This design was run with modified .lib files in place of the original ASAP7 PDK's. Gate delays, capacitances and power were changed (see the excerpt below), so these are not the results of the original ASAP7. The PDK's .lef, .gds and wire RC files are unchanged.

**src/rtl/instr_mem_loader_if.sv**
```systemverilog
// instr_mem_loader_if: byte-stream input, instruction-memory write port and boot status
interface instr_mem_loader_if;
    logic [7:0]  BYTE_IN;
    logic        BYTE_VALID;
    logic        BYTE_READY;
    logic [63:0] MEM_WADDR;
    logic [31:0] MEM_WDATA;
    logic        MEM_WR;
    logic        CORE_RST;
    logic        LOAD_DONE;
    logic        LOAD_ERR;
    logic [15:0] WORD_CNT;
    modport master (
        output BYTE_IN, BYTE_VALID,
        input  BYTE_READY, MEM_WADDR, MEM_WDATA, MEM_WR, CORE_RST, LOAD_DONE, LOAD_ERR, WORD_CNT
    );
    modport slave (
        input  BYTE_IN, BYTE_VALID,
        output BYTE_READY, MEM_WADDR, MEM_WDATA, MEM_WR, CORE_RST, LOAD_DONE, LOAD_ERR, WORD_CNT
    );
endinterface

```
**src/rtl/instr_mem_loader.sv**
```systemverilog
// instr_mem_loader: framed byte stream -> 32-bit instruction memory writes; LOADER_CHECKSUM_EN adds a trailing checksum byte
module instr_mem_loader #(
    parameter logic [63:0] BASE_ADDR = 64'h0,
    parameter int unsigned MAX_WORDS = 4096
) (
    input logic CLK,
    input logic RST,
    instr_mem_loader_if.slave bus
);
    typedef enum logic [2:0] {
        IDLE, LEN_LO, LEN_HI, DATA,
`ifdef LOADER_CHECKSUM_EN
        CHECK,
`endif
        DONE, ERROR
    } state_t;
`ifdef LOADER_CHECKSUM_EN
    localparam state_t FIN = CHECK;
`else
    localparam state_t FIN = DONE;
`endif
    state_t state, state_n;
    logic [1:0] bcnt;
    logic [15:0] len, widx, n_hdr;
    logic [23:0] asm_q;
    logic fire, word_end;
`ifdef LOADER_CHECKSUM_EN
    logic [7:0] sum;
    logic last;
    assign last = widx == len - 16'd1;
`endif
    assign fire = bus.BYTE_VALID && bus.BYTE_READY;
    assign word_end = fire && state == DATA && bcnt == 2'd3;
    assign n_hdr = {bus.BYTE_IN, len[7:0]};

    // state register
    always_ff @(posedge CLK) state <= RST ? IDLE : state_n;

    // frame parser transitions; DONE and ERROR hold until reset
    always_comb begin
        state_n = state;
        case (state)
            IDLE:   if (fire && bus.BYTE_IN == 8'hA5) state_n = LEN_LO;
            LEN_LO: if (fire) state_n = LEN_HI;
            LEN_HI: if (fire) state_n = 32'(n_hdr) > MAX_WORDS ? ERROR : n_hdr == 16'd0 ? FIN : DATA;
`ifdef LOADER_CHECKSUM_EN
            DATA:   if (word_end && last) state_n = CHECK;
            CHECK:  if (fire) state_n = bus.BYTE_IN == sum ? DONE : ERROR;
`else
            DATA:   if (bus.MEM_WR && widx == len) state_n = DONE;
`endif
            default: ;
        endcase
    end

    // handshake and boot status decoded from state; reset forces the core into reset at once
    always_comb begin
        bus.BYTE_READY = state != DONE && state != ERROR;
        bus.CORE_RST = RST || state != DONE;
        bus.LOAD_DONE = state == DONE;
        bus.LOAD_ERR = state == ERROR;
    end

    // length capture, little-endian word assembly, write port and word counters
    always_ff @(posedge CLK) begin
        if (RST) begin
            bcnt <= '0;
            widx <= '0;
            len <= '0;
            asm_q <= '0;
            bus.MEM_WR <= 1'b0;
            bus.MEM_WADDR <= BASE_ADDR;
            bus.MEM_WDATA <= '0;
            bus.WORD_CNT <= '0;
        end else begin
            bus.MEM_WR <= word_end;
            bus.WORD_CNT <= bus.WORD_CNT + 16'(bus.MEM_WR);
            if (fire && state == LEN_LO) len[7:0] <= bus.BYTE_IN;
            if (fire && state == LEN_HI) len[15:8] <= bus.BYTE_IN;
            if (fire && state == DATA) begin
                bcnt <= bcnt + 2'd1;
                asm_q <= {bus.BYTE_IN, asm_q[23:8]};
            end
            if (word_end) begin
                widx <= widx + 16'd1;
                bus.MEM_WADDR <= BASE_ADDR + {46'd0, widx, 2'b00};
                bus.MEM_WDATA <= {bus.BYTE_IN, asm_q};
            end
        end
    end

`ifdef LOADER_CHECKSUM_EN
    // running sum of length and data bytes; the sync byte is excluded
    always_ff @(posedge CLK) begin
        if (RST || state == IDLE) sum <= '0;
        else if (fire && (state == LEN_LO || state == LEN_HI || state == DATA)) sum <= sum + bus.BYTE_IN;
    end
`endif
endmodule

```
**src/flat_wrapper.sv**
```systemverilog
// flat-port wrapper written by rule: the top's interface ports become plain ports
module instr_mem_loader_flat 
#(
    parameter logic [63:0] BASE_ADDR = 64'h0,
    parameter int unsigned MAX_WORDS = 4096
)
  (CLK, RST, bus_BYTE_IN, bus_BYTE_VALID, bus_BYTE_READY, bus_MEM_WADDR, bus_MEM_WDATA, bus_MEM_WR, bus_CORE_RST, bus_LOAD_DONE, bus_LOAD_ERR, bus_WORD_CNT);
  instr_mem_loader_if bus_i ();
  input logic CLK;
  input logic RST;
  input wire logic [$bits(bus_i.BYTE_IN)-1:0] bus_BYTE_IN;
  input wire logic [$bits(bus_i.BYTE_VALID)-1:0] bus_BYTE_VALID;
  output wire logic [$bits(bus_i.BYTE_READY)-1:0] bus_BYTE_READY;
  output wire logic [$bits(bus_i.MEM_WADDR)-1:0] bus_MEM_WADDR;
  output wire logic [$bits(bus_i.MEM_WDATA)-1:0] bus_MEM_WDATA;
  output wire logic [$bits(bus_i.MEM_WR)-1:0] bus_MEM_WR;
  output wire logic [$bits(bus_i.CORE_RST)-1:0] bus_CORE_RST;
  output wire logic [$bits(bus_i.LOAD_DONE)-1:0] bus_LOAD_DONE;
  output wire logic [$bits(bus_i.LOAD_ERR)-1:0] bus_LOAD_ERR;
  output wire logic [$bits(bus_i.WORD_CNT)-1:0] bus_WORD_CNT;
  assign bus_i.BYTE_IN = bus_BYTE_IN;
  assign bus_i.BYTE_VALID = bus_BYTE_VALID;
  assign bus_BYTE_READY = bus_i.BYTE_READY;
  assign bus_MEM_WADDR = bus_i.MEM_WADDR;
  assign bus_MEM_WDATA = bus_i.MEM_WDATA;
  assign bus_MEM_WR = bus_i.MEM_WR;
  assign bus_CORE_RST = bus_i.CORE_RST;
  assign bus_LOAD_DONE = bus_i.LOAD_DONE;
  assign bus_LOAD_ERR = bus_i.LOAD_ERR;
  assign bus_WORD_CNT = bus_i.WORD_CNT;
  instr_mem_loader #(.BASE_ADDR(BASE_ADDR), .MAX_WORDS(MAX_WORDS)) u_core (.CLK(CLK), .RST(RST), .bus(bus_i));
endmodule
```
**config.mk**
```make
export PLATFORM = asap7
export DESIGN_NAME = instr_mem_loader_flat
export DESIGN_NICKNAME = d
export VERILOG_FILES = /design/src/rtl/instr_mem_loader_if.sv /design/src/rtl/instr_mem_loader.sv /design/src/flat_wrapper.sv
export SDC_FILE = /design/constraint.sdc
export NUM_CORES = 1
export LEC_CHECK = 0
export ABC_AREA = 1
export ABC_CLOCK_PERIOD_IN_PS = 270
export BUFFER_PORTS_ARGS = -buffer_cell BUFx2_ASAP7_75t_R
export CAP_MARGIN = 20
export CORE_AREA = 3 3 16 16.2
export CORNER = TC
export DETAILED_ROUTE_END_ITERATION = 12
export DIE_AREA = 0 0 19 19.2
export GPL_ROUTABILITY_DRIVEN = 0
export PLACE_DENSITY = 0.77
export SETUP_SLACK_MARGIN = 30.0
export SYNTH_ARGS = -nofsm -noshare
export SYNTH_HDL_FRONTEND = slang
export SYNTH_SLANG_ARGS = --single-unit
export TC_NLDM_LIB_FILES = /design/modified/asap7sc7p5t_AO_RVT_TT_nldm_211120.lib /design/modified/asap7sc7p5t_INVBUF_RVT_TT_nldm_220122.lib /design/modified/asap7sc7p5t_OA_RVT_TT_nldm_211120.lib /design/modified/asap7sc7p5t_SIMPLE_RVT_TT_nldm_211120.lib /design/modified/asap7sc7p5t_SEQ_RVT_TT_nldm_220123.lib
```
**constraint.sdc**
```tcl
# times in ps, capacitances in fF
create_clock -name CLK -period 270 [get_ports CLK]
set_clock_uncertainty 15 [all_clocks]
set_input_delay 81 -clock CLK [delete_from_list [all_inputs] [get_ports CLK]]
set_output_delay 81 -clock CLK [all_outputs]
set_load 2 [all_outputs]
```
**asap7_excerpts/config.mk**
```make
# From asap7/config.mk (excerpt)
# The design's config.mk overrides what is set with ?=.
export DONT_USE_CELLS          = *x1p*_ASAP7* *xp*_ASAP7*
export DONT_USE_CELLS          += SDF* ICG*
export IO_PLACER_H             ?= M4
export IO_PLACER_V             ?= M5
export PLACE_DENSITY ?= 0.60
export MIN_ROUTING_LAYER       ?= M2
export MIN_CLK_ROUTING_LAYER   ?= M4
export MAX_ROUTING_LAYER       ?= M7
```
**asap7_excerpts/tech.lef**
```lef
# From asap7/lef/asap7_tech_1x_201209.lef (excerpt)
LAYER M2
  TYPE ROUTING ;
  DIRECTION HORIZONTAL ;
  WIDTH 0.018 ;
  PITCH 0.045 0.036 ;
END M2
LAYER M3
  TYPE ROUTING ;
  DIRECTION VERTICAL ;
  PITCH 0.036 ;
  WIDTH 0.018 ;
END M3
LAYER M4
  TYPE ROUTING ;
  DIRECTION HORIZONTAL ;
  PITCH 0.048 ;
  WIDTH 0.024 ;
END M4
LAYER M5
  TYPE ROUTING ;
  DIRECTION VERTICAL ;
  PITCH 0.048 ;
  WIDTH 0.024 ;
END M5
LAYER M6
  TYPE ROUTING ;
  DIRECTION HORIZONTAL ;
  PITCH 0.064 ;
  WIDTH 0.032 ;
END M6
LAYER M7
  TYPE ROUTING ;
  DIRECTION VERTICAL ;
  PITCH 0.064 ;
  WIDTH 0.032 ;
  TYPE ROUTING ;
  DIRECTION VERTICAL ;
END M7
# From asap7/lef/asap7sc7p5t_28_R_1x_220121a.lef (excerpt)
SITE asap7sc7p5t
  CLASS CORE ;
  SIZE 0.054 BY 0.270 ;
END asap7sc7p5t
```
**asap7_excerpts/setRC.tcl**
```tcl
# From asap7/setRC.tcl (excerpt)
# kohm/um and fF/um, for estimates until the routed wires are extracted.
set_layer_rc -layer M2 -resistance 4.62311E-02 -capacitance 1.84542E-01
set_layer_rc -layer M3 -resistance 3.63251E-02 -capacitance 1.53955E-01
set_layer_rc -layer M4 -resistance 2.03083E-02 -capacitance 1.89434E-01
set_layer_rc -layer M5 -resistance 1.93005E-02 -capacitance 1.71593E-01
set_layer_rc -layer M6 -resistance 1.18619E-02 -capacitance 1.76146E-01
set_layer_rc -layer M7 -resistance 1.25311E-02 -capacitance 1.47030E-01
set_wire_rc -signal -resistance 3.23151E-02 -capacitance 1.73323E-01
set_wire_rc -clock -resistance 5.13971E-02 -capacitance 1.44549E-01
```
**asap7_excerpts/modified/cells.lib**
```liberty
/* modified .lib (not the original values) */
/* Excerpt of the modified library that the flow read. It holds, for a selection of cell families,
   the type with the most total area after synthesis (run 1). It also covers part of the worst setup
   path after layout (run 1). Some of that path's arcs have their delay table, with only the index
   points near the path's slews and loads. The other tables are samples, cut to their first index
   points. All files have the units and conditions of the first. Other cells, attributes and tables
   are omitted. */
/* /design/modified/asap7sc7p5t_AO_RVT_TT_nldm_211120.lib (modified) */
library (asap7sc7p5t_AO_RVT_TT_nldm_211120) {
  delay_model : table_lookup;
  capacitive_load_unit (1,ff);
  leakage_power_unit : "1pW";
  time_unit : "1ps";
  voltage_unit : "1V";
  input_threshold_pct_fall : 50;
  input_threshold_pct_rise : 50;
  nom_voltage : 0.7;
  output_threshold_pct_fall : 50;
  output_threshold_pct_rise : 50;
  slew_lower_threshold_pct_fall : 10;
  slew_lower_threshold_pct_rise : 10;
  slew_upper_threshold_pct_fall : 90;
  slew_upper_threshold_pct_rise : 90;
  lu_table_template (delay_template_7x7_x1) {
    variable_1 : input_net_transition;
    variable_2 : total_output_net_capacitance;
  }
  cell (AO22x2_ASAP7_75t_R) {
    area : 0.1458;
    leakage_power () {
      value : 208.944;
    }
    pin (Y) {
      direction : output;
      function : "(A1 * A2) + (B1 * B2)";
      max_capacitance : 92.16;
      timing () {
        related_pin : "A1";
        timing_sense : positive_unate;
        timing_type : combinational;
        cell_rise (delay_template_7x7_x1) {
          index_1 ("5, 10");
          index_2 ("1.44, 2.88");
          values ( \
            "25.3126, 29.671", \
            "26.67, 31.0245" \
          );
        }
      }
    }
    pin (A1) {
      direction : input;
      capacitance : 0.719374;
      rise_capacitance : 0.719374;
      fall_capacitance : 0.717899;
    }
    pin (A2) {
      direction : input;
      capacitance : 0.787736;
      rise_capacitance : 0.778484;
      fall_capacitance : 0.787736;
    }
    pin (B1) {
      direction : input;
      capacitance : 0.770014;
      rise_capacitance : 0.770014;
      fall_capacitance : 0.758219;
    }
    pin (B2) {
      direction : input;
      capacitance : 0.824696;
      rise_capacitance : 0.824654;
      fall_capacitance : 0.824696;
    }
  }
}
/* /design/modified/asap7sc7p5t_INVBUF_RVT_TT_nldm_220122.lib (modified) */
library (asap7sc7p5t_INVBUF_RVT_TT_nldm_211120) {
  lu_table_template (delay_template_7x7_x1) {
    variable_1 : input_net_transition;
    variable_2 : total_output_net_capacitance;
  }
  power_lut_template (power_template_7x7_x1) {
    variable_1 : input_transition_time;
    variable_2 : total_output_net_capacitance;
  }
  cell (BUFx2_ASAP7_75t_R) {
    area : 0.0729;
    leakage_power () {
      value : 154.161;
    }
    pin (Y) {
      direction : output;
      function : "A";
      max_capacitance : 92.16;
    }
    pin (A) {
      direction : input;
      capacitance : 0.609078;
      rise_capacitance : 0.609078;
      fall_capacitance : 0.609022;
    }
  }
  cell (BUFx6f_ASAP7_75t_R) {
    area : 0.1458;
    pin (Y) {
      direction : output;
      function : "A";
      max_capacitance : 184.32;
      timing () {
        related_pin : "A";
        timing_sense : positive_unate;
        timing_type : combinational;
        cell_rise (delay_template_7x7_x1) {
          index_1 ("5, 10, 20");
          index_2 ("2.88, 5.76, 11.52");
          values ( \
            "12.6325, 14.7149, 18.3721", \
            "14.1211, 16.1993, 19.8617", \
            "16.9639, 19.0337, 22.6809" \
          );
        }
        cell_fall (delay_template_7x7_x1) {
          index_1 ("10, 20, 40");
          index_2 ("2.88, 5.76, 11.52");
          values ( \
            "15.2098, 17.1451, 20.3851", \
            "18.2839, 20.1919, 23.4322", \
            "23.4554, 25.458, 28.8109" \
          );
        }
      }
    }
    pin (A) {
      direction : input;
      capacitance : 1.37127;
      rise_capacitance : 1.36993;
      fall_capacitance : 1.37127;
    }
  }
  cell (INVx1_ASAP7_75t_R) {
    area : 0.04374;
    leakage_power () {
      value : 71.6223;
    }
    pin (Y) {
      direction : output;
      function : "!A";
      max_capacitance : 46.08;
      timing () {
        related_pin : "A";
        timing_sense : negative_unate;
        timing_type : combinational;
        cell_rise (delay_template_7x7_x1) {
          index_1 ("5, 10, 20");
          index_2 ("0.72, 1.44, 2.88");
          values ( \
            "6.49272, 9.25077, 14.641", \
            "8.1774, 10.9189, 16.2741", \
            "10.8976, 14.3525, 19.8947" \
          );
        }
      }
      internal_power () {
        related_pin : "A";
        rise_power (power_template_7x7_x1) {
          index_1 ("5, 10, 20");
          index_2 ("0.72, 1.44, 2.88");
          values ( \
            "0.0948293, 0.0973105, 0.0989867", \
            "0.0906649, 0.0930056, 0.0937225", \
            "0.0892047, 0.0906844, 0.0936257" \
          );
        }
      }
    }
    pin (A) {
      direction : input;
      capacitance : 0.731515;
      rise_capacitance : 0.731515;
      fall_capacitance : 0.731183;
    }
  }
}
/* /design/modified/asap7sc7p5t_OA_RVT_TT_nldm_211120.lib (modified) */
library (asap7sc7p5t_OA_RVT_TT_nldm_211120) {
  lu_table_template (delay_template_7x7_x1) {
    variable_1 : input_net_transition;
    variable_2 : total_output_net_capacitance;
  }
  power_lut_template (power_template_7x7_x1) {
    variable_1 : input_transition_time;
    variable_2 : total_output_net_capacitance;
  }
  cell (OA21x2_ASAP7_75t_R) {
    area : 0.10206;
    leakage_power () {
      value : 197.382;
    }
    pin (Y) {
      direction : output;
      function : "(A1 * B) + (A2 * B)";
      max_capacitance : 92.16;
      timing () {
        related_pin : "A1";
        timing_sense : positive_unate;
        timing_type : combinational;
        cell_rise (delay_template_7x7_x1) {
          index_1 ("5, 10");
          index_2 ("1.44, 2.88");
          values ( \
            "15.3555, 18.0403", \
            "16.4627, 19.1456" \
          );
        }
      }
      internal_power () {
        related_pin : "B";
        when : "(!A1 * A2)";
        rise_power (power_template_7x7_x1) {
          index_1 ("5, 10, 20");
          index_2 ("1.44, 2.88, 5.76");
          values ( \
            "0.219689, 0.230305, 0.241076", \
            "0.215005, 0.225302, 0.236348", \
            "0.209713, 0.214479, 0.226477" \
          );
        }
      }
    }
    pin (A1) {
      direction : input;
      capacitance : 0.793198;
      rise_capacitance : 0.782417;
      fall_capacitance : 0.793198;
    }
    pin (A2) {
      direction : input;
      capacitance : 0.836394;
      rise_capacitance : 0.835011;
      fall_capacitance : 0.836394;
    }
    pin (B) {
      direction : input;
      capacitance : 0.818895;
      rise_capacitance : 0.818895;
      fall_capacitance : 0.808109;
    }
  }
}
/* /design/modified/asap7sc7p5t_SIMPLE_RVT_TT_nldm_211120.lib (modified) */
library (asap7sc7p5t_SIMPLE_RVT_TT_nldm_211120) {
  lu_table_template (delay_template_7x7_x1) {
    variable_1 : input_net_transition;
    variable_2 : total_output_net_capacitance;
  }
  cell (AND2x4_ASAP7_75t_R) {
    area : 0.1458;
    pin (Y) {
      direction : output;
      function : "(A * B)";
      max_capacitance : 184.32;
      timing () {
        related_pin : "B";
        timing_sense : positive_unate;
        timing_type : combinational;
        cell_fall (delay_template_7x7_x1) {
          index_1 ("5, 10");
          index_2 ("2.88, 5.76");
          values ( \
            "11.7224, 13.6628", \
            "12.77, 14.7318" \
          );
        }
      }
    }
    pin (A) {
      direction : input;
      capacitance : 1.23761;
      rise_capacitance : 1.23761;
      fall_capacitance : 1.21017;
    }
    pin (B) {
      direction : input;
      capacitance : 1.19356;
      rise_capacitance : 1.19239;
      fall_capacitance : 1.19356;
    }
  }
  cell (AND3x1_ASAP7_75t_R) {
    area : 0.08748;
    leakage_power () {
      value : 69.5244;
    }
    pin (Y) {
      direction : output;
      function : "(A * B * C)";
      max_capacitance : 46.08;
    }
    pin (A) {
      direction : input;
      capacitance : 0.713604;
      rise_capacitance : 0.712813;
      fall_capacitance : 0.713604;
    }
    pin (B) {
      direction : input;
      capacitance : 0.669148;
      rise_capacitance : 0.669148;
      fall_capacitance : 0.654732;
    }
    pin (C) {
      direction : input;
      capacitance : 0.668271;
      rise_capacitance : 0.668271;
      fall_capacitance : 0.652525;
    }
  }
  cell (NAND2x1_ASAP7_75t_R) {
    area : 0.08748;
    leakage_power () {
      value : 105.833;
    }
    pin (Y) {
      direction : output;
      function : "(!A) + (!B)";
      max_capacitance : 46.08;
    }
    pin (A) {
      direction : input;
      capacitance : 1.25753;
      rise_capacitance : 1.25753;
      fall_capacitance : 1.21154;
    }
    pin (B) {
      direction : input;
      capacitance : 1.25772;
      rise_capacitance : 1.25583;
      fall_capacitance : 1.25772;
    }
  }
  cell (NAND2x2_ASAP7_75t_R) {
    area : 0.1458;
    pin (Y) {
      direction : output;
      function : "(!A) + (!B)";
      max_capacitance : 92.16;
      timing () {
        related_pin : "B";
        timing_sense : negative_unate;
        timing_type : combinational;
        cell_rise (delay_template_7x7_x1) {
          index_1 ("5, 10, 20");
          index_2 ("1.44, 2.88");
          values ( \
            "6.16209, 8.379", \
            "7.4124, 9.6089", \
            "9.68458, 12.1819" \
          );
        }
      }
    }
    pin (A) {
      direction : input;
      capacitance : 2.441;
      rise_capacitance : 2.441;
      fall_capacitance : 2.34638;
    }
    pin (B) {
      direction : input;
      capacitance : 2.59019;
      rise_capacitance : 2.58844;
      fall_capacitance : 2.59019;
    }
  }
  cell (NOR2x1_ASAP7_75t_R) {
    area : 0.08748;
    leakage_power () {
      value : 76.3184;
    }
    pin (Y) {
      direction : output;
      function : "(!A * !B)";
      max_capacitance : 46.08;
      timing () {
        related_pin : "A";
        timing_sense : negative_unate;
        timing_type : combinational;
        cell_rise (delay_template_7x7_x1) {
          index_1 ("5, 10, 20");
          index_2 ("0.72, 1.44");
          values ( \
            "8.73638, 11.3774", \
            "10.1517, 12.8136", \
            "12.3989, 15.3609" \
          );
        }
      }
    }
    pin (A) {
      direction : input;
      capacitance : 1.09148;
      rise_capacitance : 1.05048;
      fall_capacitance : 1.09148;
    }
    pin (B) {
      direction : input;
      capacitance : 1.10873;
      rise_capacitance : 1.10873;
      fall_capacitance : 1.10603;
    }
  }
  cell (OR3x1_ASAP7_75t_R) {
    area : 0.08748;
    leakage_power () {
      value : 143.24;
    }
    pin (Y) {
      direction : output;
      function : "(A) + (B) + (C)";
      max_capacitance : 46.08;
      timing () {
        related_pin : "A";
        timing_sense : positive_unate;
        timing_type : combinational;
        cell_rise (delay_template_7x7_x1) {
          index_1 ("5, 10, 20");
          index_2 ("0.72, 1.44");
          values ( \
            "11.1759, 13.7466", \
            "12.5835, 15.1493", \
            "14.9985, 17.5705" \
          );
        }
      }
    }
    pin (A) {
      direction : input;
      capacitance : 0.745301;
      rise_capacitance : 0.745301;
      fall_capacitance : 0.742659;
    }
    pin (B) {
      direction : input;
      capacitance : 0.696858;
      rise_capacitance : 0.682596;
      fall_capacitance : 0.696858;
    }
    pin (C) {
      direction : input;
      capacitance : 0.697218;
      rise_capacitance : 0.681626;
      fall_capacitance : 0.697218;
    }
  }
  cell (TIELOx1_ASAP7_75t_R) {
    area : 0.04374;
    leakage_power () {
      value : 2.11916;
    }
    pin (L) {
      direction : output;
      function : "0";
    }
  }
  cell (XNOR2x2_ASAP7_75t_R) {
    area : 0.16038;
    leakage_power () {
      value : 231.806;
    }
    pin (Y) {
      direction : output;
      function : "(A * B) + (!A * !B)";
      max_capacitance : 92.16;
      timing () {
        related_pin : "A";
        timing_sense : positive_unate;
        timing_type : combinational;
        when : "B";
        cell_rise (delay_template_7x7_x1) {
          index_1 ("5, 10");
          index_2 ("1.44, 2.88, 5.76");
          values ( \
            "14.3002, 16.7136, 20.8581", \
            "15.0542, 17.4673, 21.6126" \
          );
        }
      }
    }
    pin (A) {
      direction : input;
      capacitance : 1.04074;
      rise_capacitance : 1.03618;
      fall_capacitance : 1.04074;
    }
    pin (B) {
      direction : input;
      capacitance : 1.00617;
      rise_capacitance : 1.00617;
      fall_capacitance : 0.894274;
    }
  }
}
/* /design/modified/asap7sc7p5t_SEQ_RVT_TT_nldm_220123.lib (modified) */
library (asap7sc7p5t_SEQ_RVT_TT_nldm_220123) {
  lu_table_template (delay_template_7x7) {
    variable_1 : input_net_transition;
    variable_2 : total_output_net_capacitance;
  }
  power_lut_template (passive_power_template_7x1) {
    variable_1 : input_transition_time;
  }
  cell (DFFHQNx1_ASAP7_75t_R) {
    area : 0.2916;
    leakage_power () {
      value : 211.358;
    }
    pin (QN) {
      direction : output;
      function : "IQN";
      max_capacitance : 46.08;
    }
    pin (CLK) {
      direction : input;
      capacitance : 0.474736;
      rise_capacitance : 0.474467;
      fall_capacitance : 0.474736;
      internal_power () {
        when : "(!D * !QN)";
        fall_power (passive_power_template_7x1) {
          index_1 ("5, 10, 20");
          values ( \
            "0.487761, 0.484844, 0.47983" \
          );
        }
      }
    }
    pin (D) {
      direction : input;
      capacitance : 0.558822;
      rise_capacitance : 0.558822;
      fall_capacitance : 0.555706;
    }
    ff (IQN,IQNN) {
      clocked_on : "CLK";
      next_state : "!D";
    }
  }
  cell (DFFHQNx2_ASAP7_75t_R) {
    area : 0.30618;
    pin (QN) {
      direction : output;
      function : "IQN";
      max_capacitance : 92.16;
      timing () {
        related_pin : "CLK";
        timing_sense : non_unate;
        timing_type : rising_edge;
        cell_fall (delay_template_7x7) {
          index_1 ("10, 20, 40");
          index_2 ("1.44, 2.88, 5.76");
          values ( \
            "52.2524, 57.6194, 65.9828", \
            "55.198, 60.5661, 68.926", \
            "60.2403, 65.6024, 73.9658" \
          );
        }
      }
    }
    pin (CLK) {
      direction : input;
      capacitance : 0.474859;
      rise_capacitance : 0.474859;
      fall_capacitance : 0.474516;
    }
    pin (D) {
      direction : input;
      capacitance : 0.559029;
      rise_capacitance : 0.559029;
      fall_capacitance : 0.555874;
    }
    ff (IQN,IQNN) {
      clocked_on : "CLK";
      next_state : "!D";
    }
  }
}
```
(results with the modified .lib)
### The excerpt's cells in the synthesized netlist (run 1)

Cells by type
* DFFHQNx1: number 126, area of all instances 36.742 um2
* INVx1: number 152, area of all instances 6.648 um2
* OA21x2: number 64, area of all instances 6.532 um2
* NAND2x1: number 60, area of all instances 5.249 um2
* BUFx2: number 65, area of all instances 4.738 um2
* AND3x1: number 49, area of all instances 4.287 um2
* AO22x2: number 23, area of all instances 3.353 um2
* XNOR2x2: number 8, area of all instances 1.283 um2
* NOR2x1: number 13, area of all instances 1.137 um2
* OR3x1: number 3, area of all instances 0.262 um2
* AND2x4: number 1, area of all instances 0.146 um2
* BUFx6f: number 1, area of all instances 0.146 um2
* NAND2x2: number 1, area of all instances 0.146 um2
* TIELOx1: number 1, area of all instances 0.044 um2
* types not in the excerpt (21): number 114, area of all instances 13.384 um2
* total: number 681, area of all instances 84.097 um2

### Cell delays on the worst setup path of the routed design (run 1)

Extracted parasitics: loads include the wires, and delays are computed at the effective capacitance, not at the whole load.

* path kind: register -> output
* clock arrival at the launching flip-flop: 74.5 ps

Arc by arc
* DFFHQNx2: timing arc CLK -> QN, edges rise -> fall, wire delay to the input 0.0 ps, input transition 13.7 ps, fanout 2, output load 2.19 fF, arc delay 56.1 ps
* BUFx6f: timing arc A -> Y, edges fall -> fall, wire delay to the input 0.1 ps, input transition 24.0 ps, fanout 2, output load 2.31 fF, arc delay 18.9 ps
* AND2x4: timing arc B -> Y, edges fall -> fall, wire delay to the input 0.3 ps, input transition 6.6 ps, fanout 2, output load 2.28 fF, arc delay 11.6 ps
* AND2x4: timing arc B -> Y, edges fall -> fall, wire delay to the input 0.3 ps, input transition 5.8 ps, fanout 2, output load 3.62 fF, arc delay 12.2 ps
* NAND2x2: timing arc B -> Y, edges fall -> rise, wire delay to the input 0.6 ps, input transition 7.8 ps, fanout 1, output load 1.49 fF, arc delay 6.9 ps
* BUFx6f: timing arc A -> Y, edges rise -> rise, wire delay to the input 0.1 ps, input transition 12.0 ps, fanout 1, output load 2.32 fF, arc delay 14.2 ps

* data arrival time: 196.0 ps
* data required time: 174.0 ps
* setup slack: -22.0 ps

(results with the modified .lib)
==> results of run 1 <==
through the flow:
| stage | power (W) | instance area [sq um] |
|---|---|---|
| floorplan | 0.000580 | 86.8 |
| global placement | 0.000581 | 90.7 |
| detailed placement | 0.000582 | 90.7 |
| CTS | 0.00105 | 107 |
| global route | 0.00108 | 111 |
| finish | 0.00105 | 111 |
Yosys cell counts (2+ instances only):
cell / count / area share, %
DFFHQNx1: 126 / 44
AND3x1: 49 / 5.1
OA211x2: 16 / 2.2
OA21x2: 64 / 7.8
NOR2x1: 13 / 1.4
INVx1: 152 / 7.9
OR3x1: 3 / 0.31
AO22x2: 23 / 4.0
BUFx2: 65 / 5.6
NAND2x1: 60 / 6.2
BUFx3: 6 / 0.62
AND4x1: 7 / 0.85
NAND3x1: 4 / 0.76
XNOR2x2: 8 / 1.5
AO22x1: 24 / 3.7
AND2x2: 23 / 2.4
BUFx12f: 3 / 0.94
AO21x1: 7 / 0.73
NOR2x2: 2 / 0.35
OAI21x1: 8 / 1.1
XOR2x2: 4 / 0.76
final timing paths:
path / start / end / slack, ps / depth (start not counted)
hold reg to reg: u_core.asm_q[11] / u_core.asm_q[3] / 43 / 2
hold / removal: bus_BYTE_IN[3] / u_core.asm_q[19] / 15 / 2
setup / recovery: u_core.state[0] / bus_CORE_RST / -22 / 5
setup reg to reg: u_core.state[0] / u_core.widx[6] / 9 / 11
layer usage:
layer | share of wire [%] | routed length [um]
M7 | 0 | 0
M6 | 0 | 0
M5 | 5.5 | 113
M4 | 9.8 | 201
M3 | 50 | 1020
M2 | 35 | 711
layout by cell type (no fill, tap or decap), types with 4 or more instances in the layout:
master and count:
XOR2x2 4, OA211x2 16, INVx3 11, BUFx10 16
AND3x1 43, OA21x2 64, OAI21x1 8, NOR2x1 13
TIELOx1 48, BUFx12f 8, INVx1 137, NAND2x1 55
AND4x1 7, BUFx6f 18, AND2x4 6, BUFx3 186
AO22x2 43, INVx2 9, INVx4 7, XNOR2x2 8
AND3x4 7, NAND3x1 4, DFFHQNx1 124, AO21x1 7
BUFx2 14, AND2x2 17, AO22x1 4, NAND2x2 6
where the power goes:
part	switching (W)	leakage [nW]	internal (W)
sequential	0.00000455	25.4	0.000481
combinational	0.0000592	112	0.0000380
clock	0.000247	7.38	0.000222
total	0.000311	145	0.000741
state kept, by name (all words and copies together) (netlist names), 2 cells and up:
| name | count |
|---|---|
| u_core.bus.MEM_WDATA | 32 |
| u_core.asm_q | 24 |
| u_core.bus.MEM_WADDR | 16 |
| u_core.bus.WORD_CNT | 16 |
| u_core.len | 16 |
| u_core.widx | 16 |
| u_core.state | 3 |
| u_core.bcnt | 2 |
area by class of cell:
class / instances / area [sq um]
Tap cell: 96 / 2.80
Timing Repair Buffer: 224 / 21.9
Multi-Input combinational cell: 324 / 35.9
Clock buffer: 19 / 3.51
Fill cell: 823 / 56.8
Tie cell: 48 / 2.10
Clock inverter: 13 / 1.01
Inverter: 154 / 7.23
Sequential cell: 126 / 36.8
worst max-delay path: stages (launching register included):
cell	delay, ps
DFFHQNx2	56
BUFx6f	19
AND2x4	12
AND2x4	12
NAND2x2	7
BUFx6f	14
cells by family (layout without fill, tap and decap cells):
kind of cell / after synthesis / after routing / share of synthesized area, %
flip-flops: 126 / 126 / 43.7
XOR/XNOR: 12 / 12 / 2.29
AO/OA/AOI/OAI: 144 / 144 / 19.9
AND/OR/NAND/NOR: 168 / 168 / 18.5
buffers and inverters: 230 / 410 / 15.6
other: 1 / 48 / 0.0520
repair_timing:
item,4_1_cts,5_1_grt
endpoints found under the hold margin,0,0
cloned,6,1
setup endpoints to repair,153,159
setup buffers,81,38
gates resized for setup,165,9
pin swaps,43,2
==> results.sh, run 1 <==
export IMPL_endpoint_kind="output port"
export IMPL_cts_buffer_depth=2
export IMPL_die_h_um=19.2
export IMPL_io_buffers=79
export IMPL_syn_inst=681
export IMPL_worstSetupPathType="flip-flop to output port"
export IMPL_finalWirelength_um=2050
export IMPL_vias_per_cell=6.21
export IMPL_grt_pass1_wl_um=2990
export IMPL_final_util_pct=66.2
export IMPL_cp_required_ps=174
export IMPL_place_inst=846
export IMPL_powerDensity_nw_per_um2=9470
export IMPL_synth_warning_count=1
export IMPL_drc=0
export IMPL_grt_overflow_total=0
export IMPL_cp_arrival_ps=196
export IMPL_peakVddDrop_mv=3.36
export IMPL_synth_cell_type_count=35
export IMPL_initialDrtViolationCount=146
export IMPL_drive_gt1_share_pct=49.6
export IMPL_finalSetupViolations=4
export IMPL_m3_usage_pct=13.4
export IMPL_htree_levels=4
export IMPL_grt_max_degree=49
export IMPL_hpwl_um=1430
export IMPL_clock_sinks=126
export IMPL_ios=128
export IMPL_dieArea_sq_um=365
export IMPL_layout_nets=906
export IMPL_drt_wirelength_per_cell_um=2.04
export IMPL_cts_tree="built"
export IMPL_grt_use_m2_pct=12.3
export IMPL_place_ws_ps=-4.48
export IMPL_syn_area_sq_um=84.1
export IMPL_crit_fanout=2
export IMPL_core_area_sq_um=168
export IMPL_rows=48
export IMPL_start_util_pct=50.1
export IMPL_violations="negative setup slack"
export IMPL_synth_seq_area_share_pct=43.7
export IMPL_p_leak_nw=145
export IMPL_cts_root_buf="BUFx4"
export IMPL_rsz0062_at_grt="yes"
export IMPL_grt_use_m4_pct=3.14
export IMPL_dominantRegCellSynth="DFFHQNx1"
export IMPL_clk_latency_ps=75
export IMPL_grt_usage_pct=6.43
export IMPL_cts_hold_buf=0
export IMPL_worst_slew_pin_slew_ps=104
export IMPL_hp_class="input pin to flip-flop"
export IMPL_cts_buffers_inserted=17
export IMPL_max_slew_margin_rel_pct=67.5
export IMPL_cp_start_kind="flip-flop"
export IMPL_avgSynthCellArea_sq_um=0.123
export IMPL_antenna_cells=0
export IMPL_die_x_um=19
export IMPL_drv_slew=0
export IMPL_fmax_ghz=3.43
export IMPL_finalCriticalPeriod_ps=292
export IMPL_dr_pass1_iters=4
export IMPL_finalCritPeriodShare_pct=108
export IMPL_status="finished, violations left"
export IMPL_dr_total_vias=6232
export IMPL_grt_busiest_layer="M3"
export IMPL_grt_pass1_vias=5687
export IMPL_antenna_left=0
export IMPL_tns_ps=-72.0
export IMPL_setup_ws_ps=-22.0
export IMPL_hold_viol_final=0
export IMPL_cts_clk_slew_worst_paths_ps=14
export IMPL_syn_to_final_growth_pct=32.2
export IMPL_fin_hold_ws_ps=15.1
export IMPL_async_reset_ff_share_pct=0
export IMPL_fin_cells=1004
export IMPL_ys_ff_latch=126
export IMPL_cap_viol_max_count=0
(Power assumes the default switching activity.)
==> run 2, diff against run 1 <==
- CELL_PAD_IN_SITES_DETAIL_PLACEMENT: unset -> 0
- CELL_PAD_IN_SITES_GLOBAL_PLACEMENT: unset -> 1
- CORE_AREA: 3 3 16 16.2 -> 3 3 17.8 18
- DIE_AREA: 0 0 19 19.2 -> 0 0 20.8 21
- PLACE_DENSITY: 0.77 -> unset
- PLACE_DENSITY_LB_ADDON: unset -> 0.1
- TNS_END_PERCENT: unset -> 5
(results with the modified .lib)
==> run 2 against run 1 <==
Final area fell by 8.0%. Cell count decreased by 8.7%. Worst hold slack improved by 0.64 ps. First-iteration DRC count decreased by 42%. Wire length fell by 3.7%. Clock power increased by 4%. Non-clock buffer count shrank 99. Register-to-register slack got worse by 4 ps. Via count is 11% lower. Critical path depth down 1. Maximum frequency up 1.4%. The run still ends with negative setup slack unresolved. Sequential cell count unchanged.
==> results.sh, run 2 (synthesis gave the netlist of run 1 again) <==
export IMPL_status="finished, violations left"
export IMPL_violations="negative setup slack"
export IMPL_drive_gt1_share_pct=44.0
export IMPL_final_cell_mix="INVx1, DFFHQNx1, BUFx3"
export IMPL_cts_root_buf="BUFx4"
export IMPL_layout_nets=807
export IMPL_core_area_sq_um=215
export IMPL_seqPwrFrac_pct=45.6
export IMPL_layout_commonest_cell="INVx1"
export IMPL_cp_arrival_ps=192
export IMPL_dieArea_sq_um=437
export IMPL_clk_latency_ps=76
export IMPL_reg_top3="u_core.bus.MEM_WDATA: 32 flops, u_core.asm_q: 24 flops"
export IMPL_antenna_left=0
export IMPL_cp_start_kind="flip-flop"
export IMPL_finalCriticalPeriod_ps=288
export IMPL_max_slew_margin_rel_pct=76.6
export IMPL_top_register="u_core.bus.MEM_WDATA"
export IMPL_swShare_pct=30.8
export IMPL_wl_m2_um=762
export IMPL_setup_ws_ps=-17.9
export IMPL_cp_required_ps=174
export IMPL_cts_hold_buf=0
export IMPL_largest_reg_flops=32
export IMPL_vias_per_cell=6.07
export IMPL_powerDensity_nw_per_um2=10400
export IMPL_worst_slew_pin_slew_ps=74.9
export IMPL_internal_power_w=0.000736
export IMPL_p_clk_share_pct=45.8
export IMPL_cts_buffer_depth=2
export IMPL_syn_to_final_growth_pct=21.5
export IMPL_worstSetupPathType="flip-flop to output port"
export IMPL_finalCritPeriodShare_pct=107
export IMPL_ios=128
export IMPL_grt_pass1_wl_um=2960
export IMPL_wl_m4_um=194
export IMPL_die_h_um=21
export IMPL_hold_viol_final=0
export IMPL_htree_levels=4
export IMPL_cts_buffers_inserted=17
export IMPL_routed_wl_m3_um=892
export IMPL_drc=0
export IMPL_rsz0062_at_grt="yes"
export IMPL_initialDrtViolationCount=84
export IMPL_grt_overflow_total=0
export IMPL_fin_area_sq_um=102
export IMPL_rows=54
export IMPL_clock_sinks=126
export IMPL_critical_path_buf_inv_count=1
export IMPL_cap_viol_max_count=0
export IMPL_hpwl_um=1530
export IMPL_crit_path_max_incr_delay_ps=63
export IMPL_crit_slowest_cell="DFFHQNx2"
export IMPL_grt_max_degree=66
export IMPL_final_util_pct=47.6
export IMPL_io_buffers=79
export IMPL_start_util_pct=39.1
export IMPL_worstPathCellList="AND2x2 -> AND2x4 -> NAND2x2 -> BUFx6f"
export IMPL_peakVddDrop_mv=3.14
export IMPL_finalWirelength_um=1970
export IMPL_cts_tree="built"
export IMPL_drt_wirelength_per_cell_um=2.15
export IMPL_p_comb_share_pct=8.6
export IMPL_antenna_cells=0
export IMPL_crit_fanout=4
export IMPL_hp_class="input pin to flip-flop"
export IMPL_fmax_ghz=3.47
export IMPL_die_x_um=20.8
export IMPL_dr_pass1_iters=3
export IMPL_grt_usage_pct=5.43
export IMPL_dr_total_vias=5569
export IMPL_p_leak_nw=122
export IMPL_endpoint_kind="output port"
export IMPL_cts_clk_slew_worst_paths_ps=13
export IMPL_critPathTopFamily="flip-flops"
export IMPL_finalSetupViolations=4
export IMPL_placed_area_sq_um=92.3
export IMPL_drv_slew=0
export IMPL_finalPower_w=0.00106
export IMPL_grt_pass1_vias=5326
export IMPL_switchingPower_w=0.000327
## run 2: per-layer routing
| layer | share of wire (%) | GRT usage (%) |
|---|---|---|
| M7 | 0 | 0 |
| M6 | 0 | 0 |
| M5 | 6.3 | 2.18 |
| M4 | 9.8 | 3.08 |
| M3 | 45 | 10.4 |
| M2 | 39 | 11.0 |
## run 2: path summary, 6_finish.rpt
| path | start | endpoint | slack, ps | cells after the start |
|---|---|---|---|---|
| worst max-delay path | u_core.state[0] | bus_CORE_RST | -18 | 4 |
| worst min-delay path | bus_BYTE_IN[2] | u_core.asm_q[18] | 16 | 2 |
| worst max register to register | u_core.state[1] | u_core.bus.MEM_WDATA[9] | 5 | 9 |
| worst min register to register | u_core.bus.WORD_CNT[2] | u_core.bus.WORD_CNT[2] | 38 | 2 |
## run 2: timing repair
item                       4_1_cts  5_1_grt
cloned                           0        1
setup buffers                   11        5
setup endpoints to repair      153      159
pin swaps                       55       44
gates resized for setup        146       13
## run 2: cell type report
type / instances / area [sq um]
clock buffers: 17 / 3.37
multi-input cells: 324 / 35.4
clock inverters: 15 / 1.27
well taps: 108 / 3.15
repair buffers: 125 / 12.7
flip-flops and latches: 126 / 36.8
tie cells: 48 / 2.10
fillers: 1140 / 113
inverters: 154 / 7.36
## run 2: power by group through the flow
| stage | logic, W | clock network, W | registers [W] |
|---|---|---|---|
| floorplan | 0.0000803 | 0 | 0.000499 |
| global placement | 0.0000832 | 0 | 0.000500 |
| detailed placement | 0.0000832 | 0 | 0.000500 |
| CTS | 0.0000894 | 0.000495 | 0.000486 |
| global route | 0.0000969 | 0.000513 | 0.000485 |
| finish | 0.0000915 | 0.000487 | 0.000486 |
## run 2: stage by stage
step | hold slack [ps] | TNS (ps) | worst slack, ps | instances
CTS | 13.8 | -50.0 | -19.0 | 911
finish | 15.8 | -43.5 | -17.9 | 917
detailed placement | 37.9 | 0 | 5.72 | 868
floorplan | 36.4 | 0 | 23.7 | 728
global placement | 37.6 | 0 | 8.36 | 868
global route | 11.8 | -109 | -25.3 | 917
==> run 3, diff against run 2 <==
- SKIP_CTS_REPAIR_TIMING: unset -> 1
(results with the modified .lib)
==> run 3 against run 2 <==
The flow still finishes with violations (negative setup slack). Via count is 0.36% lower. First-iteration DRC count is 9.5% lower. Core utilization is 0.30 points lower. Register-to-register slack better by 6 ps. Final area is 0.63% lower. Maximum frequency is 1.9% lower. Sequential power hardly changed. Non-clock buffer count is 5 lower. Sequential cell count stayed put. Power is 0.21% lower. Cell count is 0.55% lower. Largest cell class unchanged.
==> results.sh, run 3 (synthesis gave the netlist of run 1 again) <==
export IMPL_fin_area_sq_um=102
export IMPL_multi_input_area_sq_um=35.3
export IMPL_cts_root_buf="BUFx4"
export IMPL_finalWirelength_um=1960
export IMPL_cts_tree="built"
export IMPL_dr_total_vias=5549
export IMPL_rows=54
export IMPL_finalCritPeriodShare_pct=109
export IMPL_fin_hold_ws_ps=17.2
export IMPL_finalPower_w=0.00106
export IMPL_grt_usage_pct=5.31
export IMPL_ios=128
export IMPL_antenna_cells=0
export IMPL_hold_viol_final=0
export IMPL_powerDensity_nw_per_um2=10500
export IMPL_worst_slew_pin_slew_ps=77.1
export IMPL_cts_clk_slew_worst_paths_ps=13
export IMPL_p_clk_share_pct=45.9
export IMPL_switchingPower_w=0.000327
export IMPL_cp_start_kind="flip-flop"
export IMPL_layout_commonest_cell="INVx1"
export IMPL_vias_per_cell=6.08
export IMPL_endpoint_kind="output port"
export IMPL_htree_levels=4
export IMPL_dieArea_sq_um=437
export IMPL_core_area_sq_um=215
export IMPL_fmax_ghz=3.41
export IMPL_n_fill_cell=1133
export IMPL_layout_nets=802
export IMPL_grt_use_m4_pct=3.10
export IMPL_grt_use_m2_pct=10.7
export IMPL_io_buffers=79
export IMPL_die_x_um=20.8
export IMPL_cp_arrival_ps=197
export IMPL_p_comb_share_pct=8.4
export IMPL_finalSetupViolations=4
export IMPL_setup_ws_ps=-23.4
export IMPL_grt_busiest_layer="M2"
export IMPL_drv_slew=0
export IMPL_cts_buffer_depth=2
export IMPL_die_h_um=21
export IMPL_internal_power_w=0.000735
export IMPL_initialDrtViolationCount=76
export IMPL_grt_pass1_vias=5188
export IMPL_largest_reg_flops=32
export IMPL_place_ws_ps=5.72
export IMPL_status="finished, violations left"
export IMPL_violations="negative setup slack"
export IMPL_start_util_pct=39.1
export IMPL_rsz0062_at_grt="yes"
export IMPL_clk_latency_ps=77
export IMPL_drive_gt1_share_pct=43.9
export IMPL_reg_top3="u_core.bus.MEM_WDATA: 32 flops, u_core.asm_q: 24 flops"
export IMPL_cp_required_ps=174
export IMPL_cap_viol_max_count=0
export IMPL_drt_wirelength_per_cell_um=2.15
export IMPL_dr_pass1_iters=3
export IMPL_p_leak_nw=121
export IMPL_crit_fanout=4
export IMPL_clock_sinks=126
export IMPL_final_cell_mix="INVx1, DFFHQNx1, BUFx3"
export IMPL_hp_class="input pin to flip-flop"
export IMPL_seqPwrFrac_pct=45.7
export IMPL_m3_usage_pct=10.1
export IMPL_peakVddDrop_mv=3.14
export IMPL_swShare_pct=30.8
export IMPL_worstSetupPathType="flip-flop to output port"
export IMPL_drc=0
export IMPL_register_area_sq_um=36.8
export IMPL_tns_ps=-77.6
export IMPL_grt_pass1_wl_um=2890
export IMPL_max_slew_margin_rel_pct=75.9
export IMPL_grt_overflow_total=0
export IMPL_grt_max_degree=66
export IMPL_placed_area_sq_um=92.3
export IMPL_finalCriticalPeriod_ps=293
export IMPL_hpwl_um=1530
export IMPL_syn_to_final_growth_pct=20.8
export IMPL_antenna_left=0
export IMPL_cts_buffers_inserted=17
export IMPL_top_register="u_core.bus.MEM_WDATA"
## run 3: cell count changes in the layout (fill, tap and decap cells not counted), moves of 2 or more
cell    previous run  this run
AND3x4             5         3
AO22x1             6         1
AO22x2            41        46
BUFx3             95        92
BUFx6f            10         8
INVx1            130       132
## run 3: power groups by stage
stage	Sequential, W	Clock (W)	Combinational, W
finish	0.000486	0.000487	0.0000889
global route	0.000485	0.000513	0.0000943
CTS	0.000487	0.000495	0.0000835
detailed placement	0.000500	0	0.0000832
global placement	0.000500	0	0.0000832
floorplan	0.000499	0	0.0000803
## run 3: per-stage QoR
step                      utilization [%]  cells
final                                47.3    912
after global placement               42.9    868
after CTS                            45.1    900
after global routing                 47.3    912
after floorplan                         -    728
after detailed placement             42.9    868
## run 3: final timing paths
kind	from	to	slack, ps	depth (start not counted)
setup reg to reg	u_core.state[1]	u_core.bus.MEM_WDATA[1]	10	8
hold / removal	bus_BYTE_IN[2]	u_core.asm_q[18]	17	2
hold reg to reg	u_core.bus.WORD_CNT[2]	u_core.bus.WORD_CNT[2]	38	2
setup / recovery	u_core.state[2]	bus_CORE_RST	-23	4
## run 3: worst max-delay path: stages, from the launching register on
cell and delay (ps):
DFFHQNx2 68, INVx3 18, AND2x4 15, NAND2x2 5, BUFx6f 14
## run 3: layer usage
layer | wire length (um) | part of all wire [%]
M2 | 737 | 38
M3 | 896 | 46
M4 | 206 | 11
M5 | 118 | 6.0
M6 | 0 | 0
M7 | 0 | 0
## run 3: cell type report
cell class | count | area share (%)
flip-flops and latches | 126 | 36.2
tie cells | 48 | 2.07
repair buffers | 120 | 12.1
clock buffers | 17 | 3.32
multi-input cells | 324 | 34.8
well taps | 108 | 3.10
clock inverters | 15 | 1.25
inverters | 154 | 7.16
